## config.mk

```make
export PLATFORM = ihp-sg13g2
export DESIGN_NAME = combat_scheduler
export DESIGN_NICKNAME = d
export VERILOG_FILES = /design/src/rtl/combat_scheduler.sv
export SDC_FILE = /design/constraint.sdc
export NUM_CORES = 1
export LEC_CHECK = 0
export ABC_AREA = 1
export BUFFER_PORTS_ARGS = -buffer_cell sg13g2_buf_2
export CAP_MARGIN = 0
export CORE_MARGIN = 17
export CORE_UTILIZATION = 45
export CTS_CLUSTER_DIAMETER = 40
export DETAILED_ROUTE_END_ITERATION = 8
export PLACE_DENSITY = 0.64
export SLEW_MARGIN = 20
export SYNTH_ARGS = -nofsm -noshare
export SYNTH_HDL_FRONTEND = slang
export SYNTH_SLANG_ARGS = --single-unit
```

## constraint.sdc

```tcl
create_clock -name Clk -period 1.65 [get_ports Clk]
set_clock_uncertainty 0.05 [all_clocks]
set_input_delay 0.33 -clock Clk [delete_from_list [all_inputs] [get_ports Clk]]
set_output_delay 0.33 -clock Clk [all_outputs]
set_load 0.02 [all_outputs]
```

## src/rtl/combat_scheduler.sv

```systemverilog
// rtl/combat_scheduler.sv - projectile sequencing, cooldown and health bookkeeping for the battle stage
// One combat_shooter instance per combatant; the top owns synchronizers, edge detects and health.

module combat_shooter #(
  parameter logic [7:0] FLIGHT_FRAMES   = 8'd160,
  parameter logic [7:0] COOLDOWN_FRAMES = 8'd30
) (
  input  logic Clk,
  input  logic Reset_n,
  input  logic i_clear,
  input  logic i_rise,
  input  logic i_hit,
  input  logic i_tick,
  output logic o_fire,
  output logic o_idle,
  output logic o_hit_accept
);
  typedef enum logic [1:0] {IDLE, FIRE, FLIGHT, COOLDOWN} state_t;

  state_t     r_state;
  logic [7:0] r_cnt;
  logic       r_fire;

  assign o_fire       = r_fire;
  assign o_idle       = (r_state == IDLE);
  // A hit outranks a timeout tick in the same cycle, so acceptance ignores i_tick.
  assign o_hit_accept = (r_state == FLIGHT) & i_hit & ~i_clear;

  always_ff @(posedge Clk or negedge Reset_n) begin
    if (!Reset_n) begin
      r_state <= IDLE;
      r_cnt   <= 8'd0;
      r_fire  <= 1'b0;
    end else begin
      r_fire <= 1'b0;
      if (i_clear) begin
        r_state <= IDLE;
        r_cnt   <= 8'd0;
      end else begin
        case (r_state)
          IDLE: begin
            if (i_rise) begin
              r_state <= FIRE;
              r_fire  <= 1'b1;
            end
          end
          FIRE: begin
            r_state <= FLIGHT;
            r_cnt   <= 8'd0;
          end
          FLIGHT: begin
            if (i_hit) begin
              r_state <= COOLDOWN;
              r_cnt   <= 8'd0;
            end else if (i_tick) begin
              if (r_cnt == FLIGHT_FRAMES - 8'd1) begin
                r_state <= COOLDOWN;
                r_cnt   <= 8'd0;
              end else begin
                r_cnt <= r_cnt + 8'd1;
              end
            end
          end
          COOLDOWN: begin
            if (COOLDOWN_FRAMES == 8'd0) begin
              r_state <= IDLE;
            end else if (i_tick) begin
              if (r_cnt == COOLDOWN_FRAMES - 8'd1) r_state <= IDLE;
              else r_cnt <= r_cnt + 8'd1;
            end
          end
          default: r_state <= IDLE;
        endcase
      end
    end
  end
endmodule

module combat_scheduler #(
  parameter logic [4:0] MAX_HEALTH      = 5'd16,
  parameter logic [4:0] DAMAGE          = 5'd1,
  parameter logic [7:0] FLIGHT_FRAMES   = 8'd160,
  parameter logic [7:0] COOLDOWN_FRAMES = 8'd30
) (
  input  logic       Clk,
  input  logic       Reset_n,
  input  logic       frame_clk,
  input  logic       battle_l,
  input  logic       player_shoot_req,
  input  logic       npc_shoot_req,
  input  logic       bullet_npc_contact,
  input  logic       bullet_player_contact,
  output logic       player_fire,
  output logic       npc_fire,
  output logic       player_ready,
  output logic       npc_ready,
  output logic [4:0] player_health,
  output logic [4:0] npc_health,
  output logic       Player_Dead,
  output logic       NPC_Dead
);
  logic       r_fs1, r_fs2, r_fs3;
  logic       r_preq_q, r_nreq_q, r_pcon_q, r_ncon_q, r_battle_q;
  logic [4:0] r_player_health, r_npc_health;

  logic w_tick, w_battle_rise, w_any_dead, w_clear;
  logic w_player_idle, w_npc_idle, w_npc_dmg, w_player_dmg;

  // frame_clk is VGA vsync from another domain: synchronize, then take the rising edge.
  assign w_tick        = r_fs2 & ~r_fs3;
  assign w_battle_rise = battle_l & ~r_battle_q;
  assign w_any_dead    = Player_Dead | NPC_Dead;
  assign w_clear       = ~battle_l | w_any_dead | w_battle_rise;

  assign Player_Dead   = (r_player_health == 5'd0);
  assign NPC_Dead      = (r_npc_health == 5'd0);
  assign player_health = r_player_health;
  assign npc_health    = r_npc_health;
  assign player_ready  = w_player_idle & battle_l & r_battle_q & ~w_any_dead;
  assign npc_ready     = w_npc_idle & battle_l & r_battle_q & ~w_any_dead;

  always_ff @(posedge Clk or negedge Reset_n) begin
    if (!Reset_n) begin
      {r_fs1, r_fs2, r_fs3} <= 3'b000;
      r_preq_q        <= 1'b0;
      r_nreq_q        <= 1'b0;
      r_pcon_q        <= 1'b0;
      r_ncon_q        <= 1'b0;
      r_battle_q      <= 1'b0;
      r_player_health <= MAX_HEALTH;
      r_npc_health    <= MAX_HEALTH;
    end else begin
      {r_fs1, r_fs2, r_fs3} <= {frame_clk, r_fs1, r_fs2};
      r_preq_q   <= player_shoot_req;
      r_nreq_q   <= npc_shoot_req;
      r_pcon_q   <= bullet_npc_contact;
      r_ncon_q   <= bullet_player_contact;
      r_battle_q <= battle_l;
      if (w_battle_rise) begin
        r_player_health <= MAX_HEALTH;
        r_npc_health    <= MAX_HEALTH;
      end else begin
        if (w_npc_dmg)
          r_npc_health <= (r_npc_health > DAMAGE) ? r_npc_health - DAMAGE : 5'd0;
        if (w_player_dmg)
          r_player_health <= (r_player_health > DAMAGE) ? r_player_health - DAMAGE : 5'd0;
      end
    end
  end

  combat_shooter #(.FLIGHT_FRAMES(FLIGHT_FRAMES), .COOLDOWN_FRAMES(COOLDOWN_FRAMES)) u_player (
    .Clk(Clk), .Reset_n(Reset_n), .i_clear(w_clear),
    .i_rise(player_shoot_req & ~r_preq_q), .i_hit(bullet_npc_contact & ~r_pcon_q),
    .i_tick(w_tick), .o_fire(player_fire), .o_idle(w_player_idle), .o_hit_accept(w_npc_dmg)
  );

  combat_shooter #(.FLIGHT_FRAMES(FLIGHT_FRAMES), .COOLDOWN_FRAMES(COOLDOWN_FRAMES)) u_npc (
    .Clk(Clk), .Reset_n(Reset_n), .i_clear(w_clear),
    .i_rise(npc_shoot_req & ~r_nreq_q), .i_hit(bullet_player_contact & ~r_ncon_q),
    .i_tick(w_tick), .o_fire(npc_fire), .o_idle(w_npc_idle), .o_hit_accept(w_player_dmg)
  );
endmodule
```

---- Word-level counts from Yosys, hierarchy flattened ----
Cells that the tools add are included.
Widths: inputs -> output; s select.
word-level totals
  register bits ........................... 40
  bits of input ports ..................... 8
  output and inout port bits .............. 16
  word-level logic and storage cells ...... 126
operators by class
  add/subtract/negate cells ............... 4
  magnitude comparators ................... 2
  equal/unequal tests ..................... 22
  muxes and demuxes ....................... 42
  bitwise operators ....................... 28
  reductions and logical operators ........ 12
operator list
  cell                 count
  $mux 8               12
  $pmux 8 s3           2
  $mux 5               6
  $mux 2               14
  $ne 3x1->1 const B   6
  $add 8x1->8 const B  2
  $and 1x1->1          16
  $eq 8x5->1 const B   2
  $eq 8x8->1 const B   2
  $pmux 2 s4           2
  $gt 5x1->1 const B   2
  $logic_not 5->1      2
  $reduce_and 5->1     2
  $sub 5x1->5 const B  2
  $not 1->1            9
  $eq 2x2->1 const B   4
  $ne 4x1->1 const B   2
  $ne 4x2->1 const B   2
  $reduce_and 4->1     2
  $reduce_bool 4->1    2
  $mux 1               6
  $ne 3x2->1 const B   2
  $eq 2x1->1 const B   2
  $logic_not 2->1      2
  other kinds (2)      5

---- Depth between registers and ports, before layout ----
Gate-level depths: netlist of the first run.
  depth in word-level cells ............... 8
  mapped depth ............................ 13
  depth with buffers taken out ............ 12

---- Hierarchy ----
Synthesis of the first run repeated with hierarchy kept, for this count alone.
unflattened totals
  cells, all modules ...................... 290
  area total of the unflattened synthesis .. 4136.8 um^2
by module, submodules not included
  module                      times used  cells each  area each (um^2)  seq. area each (um^2)
  combat_scheduler            1           97          1540.4            881.8
  combat_shooter at u_player  1           95          1306.4            538.9
  combat_shooter at u_npc     1           98          1290.0            538.9

---- Least setup slack after synthesis of the first run ----
Ideal clock, no wire load.
  path type ............................... register -> register
  from .................................... reg r_npc_health[1] (netlist: npc_health[1])
  to ...................................... reg u_player.r_cnt[5]
  setup time .............................. 0.117 ns
  arrival time ............................ 1.207 ns
  data required time ...................... 1.483 ns
  slack ................................... 0.276 ns
  stages on the path, launching flop included .. 8
  path buffers ............................ 0
  clock period less this slack ............ 1.374 ns
  cell sequence ........................... dfrbpq_1 nand3b_1 nor2_2 nor3_1 a21oi_2 nand2_2 nand2_1 nand2_1
on the way
  word-level cells in the longest chain between the ends .. 6
  elaborated cells between the ends (all ways) .. 10
  classes of those cells .................. eq/ne: 3; mux: 1; bitwise: 3; reduce/logical: 3
ends and longest elaborated chain
  item                                                 RTL line  text
  start, declared                                      104       logic [4:0] r_player_health, r_npc_health;
  start signal, assigned                               144       r_npc_health <= (r_npc_health > DAMAGE) ? r_npc_health - DAMAGE : 5'd0;
  $logic_not 5->1 (*)                                  116       assign NPC_Dead = (r_npc_health == 5'd0);
  named net NPC_Dead                                   100       output logic NPC_Dead
  $or 1x1->1 (*)                                       112       assign w_any_dead = Player_Dead | NPC_Dead;
  $or 1x1->1 (*) (2 in a row)                          113       assign w_clear = ~battle_l | w_any_dead | w_battle_rise;
  $ne 4x1->1 (no source line) (tied with other cells)  n/a
  $reduce_and 4->1 (no source line)                    n/a
  end signal, assigned                                 60        r_cnt <= r_cnt + 8'd1;
  end signal, assigned                                 69        else r_cnt <= r_cnt + 8'd1;
  end, declared                                        21        logic [7:0] r_cnt;
Mark *: on every way through the listed nets, which the timed path passes. The rest lies on a longest branch.
A chain may end at the register's enable or synchronous reset.

---- Final worst setup path of the first run ----
  from .................................... reg r_player_health[1] (netlist: player_health[1])
  to ...................................... out npc_ready
on the way
  word-level cells in the longest chain between the ends .. 4
ends and longest elaborated chain
  item                    RTL line  text
  start, declared         104
  start signal, assigned  146       r_player_health <= (r_player_health > DAMAGE) ? r_player_health - DAMAGE : 5'd0;
  $logic_not 5->1         115       assign Player_Dead = (r_player_health == 5'd0);
  $or 1x1->1              112
  $not 1->1               120       assign npc_ready = w_npc_idle & battle_l & r_battle_q & ~w_any_dead;
  $and 1x1->1             120
  end, declared           96        output logic npc_ready,
No other way between the ends.

==> results.sh, run 1 <==
export IMPL_status="completed"
export IMPL_first_pass_iters=4
export IMPL_powerDensity_nw_per_um2=555
export IMPL_cts_repair_resized=0
export IMPL_maxSlewViolCount=0
export IMPL_final_cell_mix="63 x nand2_1, 40 x dfrbpq_1, 29 x inv_1"
export IMPL_cts_root_buf="buf_4"
export IMPL_required_ns=1.27
export IMPL_drt_initial_drc_count=76
export IMPL_yosys_register_bits=40
export IMPL_stdcell_count=307
export IMPL_fmax_mhz=689
export IMPL_synth_warnings=1
export IMPL_grt_max_degree=9
export IMPL_cp_arrival_ns=1.07
export IMPL_final_util_pct=51.5
export IMPL_antenna_found_initial=0
export IMPL_layout_drive_gt1_share_pct=16.6
export IMPL_tightestPinTransition_ns=0.244
export IMPL_drv_fanout=0
export IMPL_cts_made_buffers=9
export IMPL_path_class="flip-flop to output pin"
export IMPL_syn_mean_instance_area_um2=14.8
export IMPL_cts_hold_buffers_added=0
export IMPL_hold_class="input pin to flip-flop"
export IMPL_ys_seq_area_share_pct=50.5
export IMPL_grt_use_total_pct=5.73
export IMPL_wl_metal3_mm=2.80
export IMPL_peakVddDrop_uv=6820
export IMPL_grt_pass1_vias=1846
export IMPL_final_antenna_net_count=0
export IMPL_vias=1756
export IMPL_hpwlAfterDp_mm=4.66
export IMPL_timing_final_crit_share_pct=88.0
export IMPL_place_inst=298
export IMPL_finalPower_mw=2.39
export IMPL_viasPerCell=5.72
export IMPL_grt_pass1_wl_mm=10.2
export IMPL_crit_fanout=7
export IMPL_placement_io_buffers=23
export IMPL_cts_setup_buffers=0
export IMPL_rsz0062_at_grt="no"
export IMPL_finish_instance_area_um2=4300
export IMPL_wire_per_inst_um=19.5
export IMPL_fin_nets=317
export IMPL_drcViolationCount=0
export IMPL_rows=24
export IMPL_dpl_instance_area_um2=4170
export IMPL_diodes=0
export IMPL_syn_num_nets=270
export IMPL_relSlewSlack_pct=90.3
export IMPL_start_util_pct=46.4
export IMPL_taps=0
export IMPL_dieWidth_um=127
export IMPL_io_pins=24
export IMPL_start_kind="flip-flop"
export IMPL_syn2layout_area_growth_pct=10.8
export IMPL_syn_area_um2=3880
export IMPL_cts_buffer_depth=2
export IMPL_post_synth_num_cell_types=23
export IMPL_layout_commonest_cell="nand2_1"
export IMPL_grt_overflow=0
export IMPL_final_setup_viol_count=0
export IMPL_wl_metal4_um=109
export IMPL_end_kind="output pin"
export IMPL_insertion_delay_ns=0.23
export IMPL_path_clk_slew_ns=0.04
export IMPL_synthCells=262
export IMPL_dieArea_um2=16100
export IMPL_wl_metal2_mm=3.08
export IMPL_static_leakage_power_nw=272
export IMPL_coreArea_um2=8360
export IMPL_fin_tns_setup_ns=0
export IMPL_hold_viol_final=0
export IMPL_h_tree_depth=3
export IMPL_clock_sink_count=40
export IMPL_fin_crit_ns=1.45
export IMPL_gp_congestion=0.464
export IMPL_die_y_um=127
export IMPL_cts_tree="done"
export IMPL_wl_mm=5.98
export IMPL_max_cap_violations=0
## report_power, final
part / total, mW / switching, mW / internal (mW)
logic: 0.470 / 0.291 / 0.179
clock network: 0.406 / 0.206 / 0.200
registers: 1.51 / 0.0678 / 1.44
total: 2.39 / 0.565 / 1.82
## state kept, by name, indices dropped and copies added, names as in the netlist, 2 cells and up
signal            cells
npc_health            5
player_health         5
u_npc.r_cnt           8
u_npc.r_state         2
u_player.r_cnt        8
u_player.r_state      2
## metal layers
layer | vias up | GRT usage (%) | part of all wire, %
Metal5 | - | 0 | 0
Metal4 | 0 | 0 | 1.8
Metal3 | 20 | 9.46 | 47
Metal2 | 762 | 14.0 | 51
Metal1 | 974 | - | -
## critical path, stage by stage, from the launching register on
cell and delay [ns]:
dfrbpq_1 0.24, nor2_1 0.07, nand3_1 0.08, nand2_2 0.09, nor2_2 0.13, inv_4 0.06
nor2_1 0.07, buf_2 0.11
## cell type report
cell class	instances	area, um2
Timing Repair Buffer	37	314
Sequential cell	40	1960
Multi-Input combinational cell	187	1690
Fill cell	483	4060
Inverter	34	209
Clock buffer	9	131
## worst paths after layout
kind | endpoint | start | cells past startpoint | slack, ns
setup reg to reg | u_npc.r_cnt[4]$_DFFE_PN0P_ | player_health[1]$_DFFE_PN0P_ | 12 | 0.26
hold reg to reg | r_fs2$_DFF_PN0_ | r_fs1$_DFF_PN0_ | 0 | 0.15
max in group asynchronous | npc_health[3]$_DFFE_PN0P_ | Reset_n | 3 | 0.88
hold / removal | r_fs1$_DFF_PN0_ | frame_clk | 1 | 0.14
setup / recovery | npc_ready | player_health[1]$_DFFE_PN0P_ | 7 | 0.20
min in group asynchronous | r_nreq_q$_DFF_PN0_ | Reset_n | 1 | 0.27
## synth_stat cells, drive strengths merged
library cell	instances	area share [%]
buf	1	0.61
and3	1	0.33
nor3	9	2.1
xor2	4	1.5
dfrbpq	40	50
o21ai	13	3.0
nor2	23	4.6
a21oi	18	4.6
inv	34	5.4
nor2b	5	1.2
nand2	69	13
nand3b	3	0.98
nand3	17	4.0
nand2b	3	0.70
and2	1	0.23
nand4	8	2.2
xnor2	10	3.7
nor4	3	0.84
## per-stage QoR
stage               worst slack, ns  hold WS [ns]
CTS                           0.158         0.132
floorplan                     0.276         0.134
global placement              0.219         0.136
finish                        0.198         0.142
global route                0.00255         0.116
detailed placement            0.214         0.137
## kinds of logic after synthesis
logic type	after synthesis	synth area share, %
buffers and inverters	35	5.98
DFF	40	50.5
xor gates and xnor gates	14	5.24
AOI/OAI and AO/OA	31	7.67
and+or+nand+nor	142	30.6
No activity file was read; power rests on OpenSTA's default activity.
==> inputs of run 2 (changes only) <==
- BUFFER_PORTS_ARGS: -buffer_cell sg13g2_buf_2 -> default
- DONT_BUFFER_PORTS: default -> 1
- PLACE_DENSITY: 0.64 -> 0.61
- TNS_END_PERCENT: default -> 1
==> run 2 against run 1 <==
Net effect:
- sequential share of layout area grew 2.7 points
- largest cell class unchanged
- sequential cell count is the same
- final cell count shrank 8.8%
- via count shrank 4.0%
- largest power group unchanged
- critical path depth shrank 2
- design area shrank 5.5%
==> results.sh, run 2 (synthesis gave the netlist of run 1 again) <==
export IMPL_gp_congestion=0.458
export IMPL_maxSlewViolCount=0
export IMPL_syn2layout_area_growth_pct=4.77
export IMPL_reg2reg_depth=12
export IMPL_grt_pass1_wl_mm=9.82
export IMPL_min_delay_start="bullet_npc_contact"
export IMPL_antenna_found_initial=0
export IMPL_drt_initial_drc_count=107
export IMPL_dieWidth_um=127
export IMPL_drv_fanout=0
export IMPL_dieArea_um2=16100
export IMPL_path_class="flip-flop to output pin"
export IMPL_r2r_start="npc_health[0]$_DFFE_PN0P_"
export IMPL_diodes=0
export IMPL_cts_root_buf="buf_4"
export IMPL_rsz0062_at_grt="yes"
export IMPL_io_pins=24
export IMPL_fin_nets=290
export IMPL_viasPerCell=6.02
export IMPL_hold_viol_final=0
export IMPL_reg2reg_slack_ns=0.15
export IMPL_final_util_pct=48.6
export IMPL_cts_made_buffers=9
export IMPL_holdPathStages=0
export IMPL_h_tree_depth=3
export IMPL_timing_final_crit_share_pct=92.5
export IMPL_vias=1686
export IMPL_top_regs="u_npc.r_cnt (8), u_player.r_cnt (8)"
export IMPL_rows=24
export IMPL_hpwlAfterDp_mm=4.28
export IMPL_cts_buffer_depth=2
export IMPL_clock_sink_count=40
export IMPL_coreArea_um2=8360
export IMPL_peakVddDrop_uv=7610
export IMPL_path_clk_slew_ns=0.04
export IMPL_layout_commonest_cell="nand2_1"
export IMPL_hold_end="r_pcon_q$_DFF_PN0_"
export IMPL_rr_endpoint="u_npc.r_cnt[6]$_DFFE_PN0P_"
export IMPL_die_y_um=127
export IMPL_cp_arrival_ns=1.15
export IMPL_layout_drive_gt1_share_pct=10.4
export IMPL_powerDensity_nw_per_um2=574
export IMPL_wire_per_inst_um=20.6
export IMPL_fin_ws_ns=0.123
export IMPL_grt_max_degree=41
export IMPL_grt_use_total_pct=5.54
export IMPL_final_cell_mix="63 x nand2_1, 38 x dfrbpq_1, 29 x inv_1"
export IMPL_drcViolationCount=0
export IMPL_start_util_pct=46.4
export IMPL_grt_pass1_vias=1750
export IMPL_wl_mm=5.78
export IMPL_final_setup_viol_count=0
export IMPL_end_kind="output pin"
export IMPL_crit_fanout=5
export IMPL_max_cap_violations=0
export IMPL_static_leakage_power_nw=282
export IMPL_fmax_mhz=655
export IMPL_cts_hold_buffers_added=0
export IMPL_start_kind="flip-flop"
export IMPL_status="completed"
export IMPL_pre_cts_ws_ns=0.126
export IMPL_grt_overflow=0
export IMPL_taps=0
export IMPL_cts_tree="done"
export IMPL_insertion_delay_ns=0.23
export IMPL_hold_class="input pin to flip-flop"
export IMPL_placement_io_buffers=0
export IMPL_required_ns=1.27
export IMPL_relSlewSlack_pct=89.7
export IMPL_fin_crit_ns=1.53
export IMPL_first_pass_iters=4
export IMPL_tightestPinTransition_ns=0.259
export IMPL_num_fill_cells=500
export IMPL_final_antenna_net_count=0
[run 2: cell count changes in the layout (fill, tap and decap cells not counted)]
| cell | previous run | this run |
|---|---|---|
| buf_2 | 25 | 1 |
| buf_1 | 12 | 9 |
| dfrbpq_1 | 40 | 38 |
| dfrbpq_2 | 0 | 2 |
[run 2: report_power, final]
part / switching (mW) / internal, mW
clock: 0.214 / 0.200
combinational: 0.281 / 0.139
sequential: 0.0548 / 1.45
[run 2: worst max-delay path by stage]
stage | start | endpoint | cells after the start
after floorplan | npc_health[1]$_DFFE_PN0P_ | u_player.r_cnt[5]$_DFFE_PN0P_ | 7
after global placement | npc_health[0]$_DFFE_PN0P_ | u_player.r_cnt[5]$_DFFE_PN0P_ | 10
final | npc_health[0]$_DFFE_PN0P_ | player_ready | 5
after global routing | npc_health[2]$_DFFE_PN0P_ | u_player.r_cnt[4]$_DFFE_PN0P_ | 10
after CTS | npc_health[3]$_DFFE_PN0P_ | player_ready | 5
after detailed placement | npc_health[2]$_DFFE_PN0P_ | u_npc.r_cnt[6]$_DFFE_PN0P_ | 12
[run 2: layout make-up]
cell class | count | area, um2 | share of cell area, %
sequential | 40 | 1960 | 48.3
multi-input combinational | 187 | 1690 | 41.5
inverter | 34 | 209 | 5.13
clock buffer | 9 | 131 | 3.21
timing repair buffer | 10 | 74.4 | 1.83
[run 2: critical path, stage by stage, from the launching register on]
cell and delay [ns]:
dfrbpq_1 0.20, inv_4 0.03, nand3b_1 0.17, nor2_2 0.22, nor3_1 0.15, buf_1 0.15
[run 2: through the flow]
stage / std cells / hold WS [ns] / cell area (um2) / setup TNS, ns / power, mW
floorplan: 262 / 0.134 / 3880 / 0 / 1.85
global placement: 271 / 0.135 / 3930 / 0 / 1.93
detailed placement: 271 / 0.134 / 3930 / 0 / 1.94
CTS: 280 / 0.0590 / 4060 / 0 / 2.35
global route: 280 / 0.0343 / 4070 / -0.0231 / 2.46
finish: 280 / 0.0735 / 4070 / 0 / 2.34
[run 2: repair_timing]
action | 4_1_cts | 5_1_grt
setup buffers | 0 | 0
resized for setup | 0 | 3
endpoints found under the setup margin | 0 | 12
[run 2: layer usage]
metal   up-vias  wire (um)  global-route usage (%)
Metal5        -          0                       0
Metal4        0         78                       0
Metal3       16       2630                    8.72
Metal2      755       3070                    14.1
Metal1      915          -                       -
==> inputs of run 3 (changes only) <==
- clock period: 1.65 -> 2 ns (I/O delays scaled with it)
==> run 3 against run 2 <==
Net effect:
- global-route usage decreased by 0.20 points
- non-clock buffer count decreased by 8
- sequential power decreased by 15%
- worst setup slack improved by 0.17 ns
- critical path depth decreased by 1
- clock-buffer cell count unchanged
- hold slack improved by 0.074 ns
- power decreased by 18%
- sequential cell count unchanged
- largest power group unchanged
==> results.sh, run 3 (synthesis gave the netlist of run 1 again) <==
export IMPL_status="completed"
export IMPL_static_leakage_power_nw=285
export IMPL_layout_drive_gt1_share_pct=9.56
export IMPL_vias=1625
export IMPL_fin_nets=282
export IMPL_path_clk_slew_ns=0.04
export IMPL_drcViolationCount=0
export IMPL_crit_fanout=5
export IMPL_path_class="flip-flop to output pin"
export IMPL_cts_buffer_depth=2
export IMPL_taps=0
export IMPL_grt_max_degree=41
export IMPL_hpwlAfterDp_mm=4.10
export IMPL_insertion_delay_ns=0.22
export IMPL_grt_pass1_vias=1681
export IMPL_power_frac_clock_pct=17.7
export IMPL_final_setup_viol_count=0
export IMPL_diodes=0
export IMPL_metal4_usage_pct=0
export IMPL_p_int_mw=1.46
export IMPL_seqPwrFrac_pct=67.0
export IMPL_timing_final_crit_share_pct=85.3
export IMPL_p_sw_share_pct=23.3
export IMPL_pre_cts_ws_ns=0.306
export IMPL_top_regs="u_npc.r_cnt (8), u_player.r_cnt (8)"
export IMPL_coreArea_um2=8360
export IMPL_viasPerCell=5.97
export IMPL_drv_fanout=0
export IMPL_finish_instance_area_um2=4000
export IMPL_fin_tns_setup_ns=0
export IMPL_fin_ws_ns=0.293
export IMPL_top_usage_layer="Metal2"
export IMPL_dpl_instance_area_um2=3870
export IMPL_crit_slowest_cell="nor3_1"
export IMPL_cts_tree="done"
export IMPL_final_cell_mix="63 x nand2_1, 40 x dfrbpq_1, 29 x inv_1"
export IMPL_peakVddDrop_uv=2540
export IMPL_grt_pass1_wl_mm=9.44
export IMPL_hold_viol_final=0
export IMPL_placement_io_buffers=0
export IMPL_dieArea_um2=16100
export IMPL_maxSlewViolCount=0
export IMPL_max_cap_violations=0
export IMPL_final_antenna_net_count=0
export IMPL_powerDensity_nw_per_um2=476
export IMPL_critical_path_max_stage_delay_ns=0.46
export IMPL_grt_use_total_pct=5.34
export IMPL_final_util_pct=47.9
export IMPL_cp_cell_sequence="inv_4, nand3b_1, nor2_2, nor3_1"
export IMPL_hold_class="flip-flop to flip-flop"
export IMPL_end_kind="output pin"
export IMPL_cts_made_buffers=9
export IMPL_cts_hold_buffers_added=0
export IMPL_drt_initial_drc_count=61
export IMPL_cp_arrival_ns=1.26
export IMPL_start_kind="flip-flop"
export IMPL_start_util_pct=46.4
export IMPL_fmax_mhz=586
export IMPL_grt_overflow=0
export IMPL_h_tree_depth=3
export IMPL_cts_setup_buffers=0
export IMPL_rows=24
export IMPL_fin_crit_ns=1.71
export IMPL_power_frac_comb_pct=15.3
export IMPL_required_ns=1.55
export IMPL_die_y_um=127
export IMPL_gp_congestion=0.456
export IMPL_layout_commonest_cell="nand2_1"
export IMPL_wl_mm=5.53
export IMPL_cts_root_buf="buf_4"
export IMPL_dieWidth_um=127
export IMPL_wire_per_inst_um=20.3
export IMPL_first_pass_iters=4
export IMPL_clock_sink_count=40
export IMPL_tightestPinTransition_ns=0.539
export IMPL_p_sw_uw=445
export IMPL_rsz0062_at_grt="no"
export IMPL_grt_use_metal3_pct=8.38
export IMPL_relSlewSlack_pct=78.5
export IMPL_syn2layout_area_growth_pct=3.13
export IMPL_antenna_found_initial=0
export IMPL_grt_util_metal2_pct=13.6
export IMPL_cts_repair_resized=0
export IMPL_io_pins=24
export IMPL_hold_ws_ns=0.147
==> run 3: cell types whose count changed in the layout (fill, tap and decap cells not counted) <==
cell	previous run	this run
buf_1	9	2
dfrbpq_2	2	0
buf_2	1	0
dfrbpq_1	38	40
==> run 3: final timing paths <==
kind | start | to | slack [ns] | cells past startpoint
max in group asynchronous | Reset_n | player_health[2]$_DFFE_PN0P_ | 1.64 | 0
hold / removal | r_fs1$_DFF_PN0_ | r_fs2$_DFF_PN0_ | 0.15 | 0
hold reg to reg | r_fs1$_DFF_PN0_ | r_fs2$_DFF_PN0_ | 0.15 | 0
min in group asynchronous | Reset_n | r_pcon_q$_DFF_PN0_ | 0.22 | 0
setup / recovery | npc_health[0]$_DFFE_PN0P_ | player_ready | 0.29 | 4
setup reg to reg | npc_health[0]$_DFFE_PN0P_ | u_npc.r_cnt[3]$_DFFE_PN0P_ | 0.30 | 12
==> run 3: per-layer routing <==
layer   up-vias  routed length (um)
Metal4        0                 115
Metal3       20                2500
Metal2      695                2910
Metal5        -                   0
Metal1      910                   -
==> run 3: cell type report <==
cell class              instances  area [um2]
clock buffers                   9         131
inverters                      34         209
multi-input cells             187        1690
repair buffers                  2        14.5
fillers                       501        4360
flip-flops and latches         40        1960
==> run 3: worst max-delay path: cells and delay by family (launching register included) <==
kind                   cells  cell delay [ns]
buffers and inverters      1             0.05
AND/OR/NAND/NOR            3             0.66
flip-flops                 1             0.32
==> run 3: power groups by stage <==
stage	clock [mW]	combinational, mW	sequential (mW)
3_3_place_gp	0	0.292	1.29
2_1_floorplan	0	0.254	1.27
4_1_cts	0.354	0.294	1.28
5_1_grt	0.386	0.335	1.29
3_5_place_dp	0	0.292	1.29
6_report	0.337	0.292	1.28
==> run 3: stage by stage <==
step	total power, mW	cells
2_1_floorplan	1.53	262
5_1_grt	2.01	272
3_5_place_dp	1.58	263
3_3_place_gp	1.58	263
4_1_cts	1.93	272
6_report	1.91	272
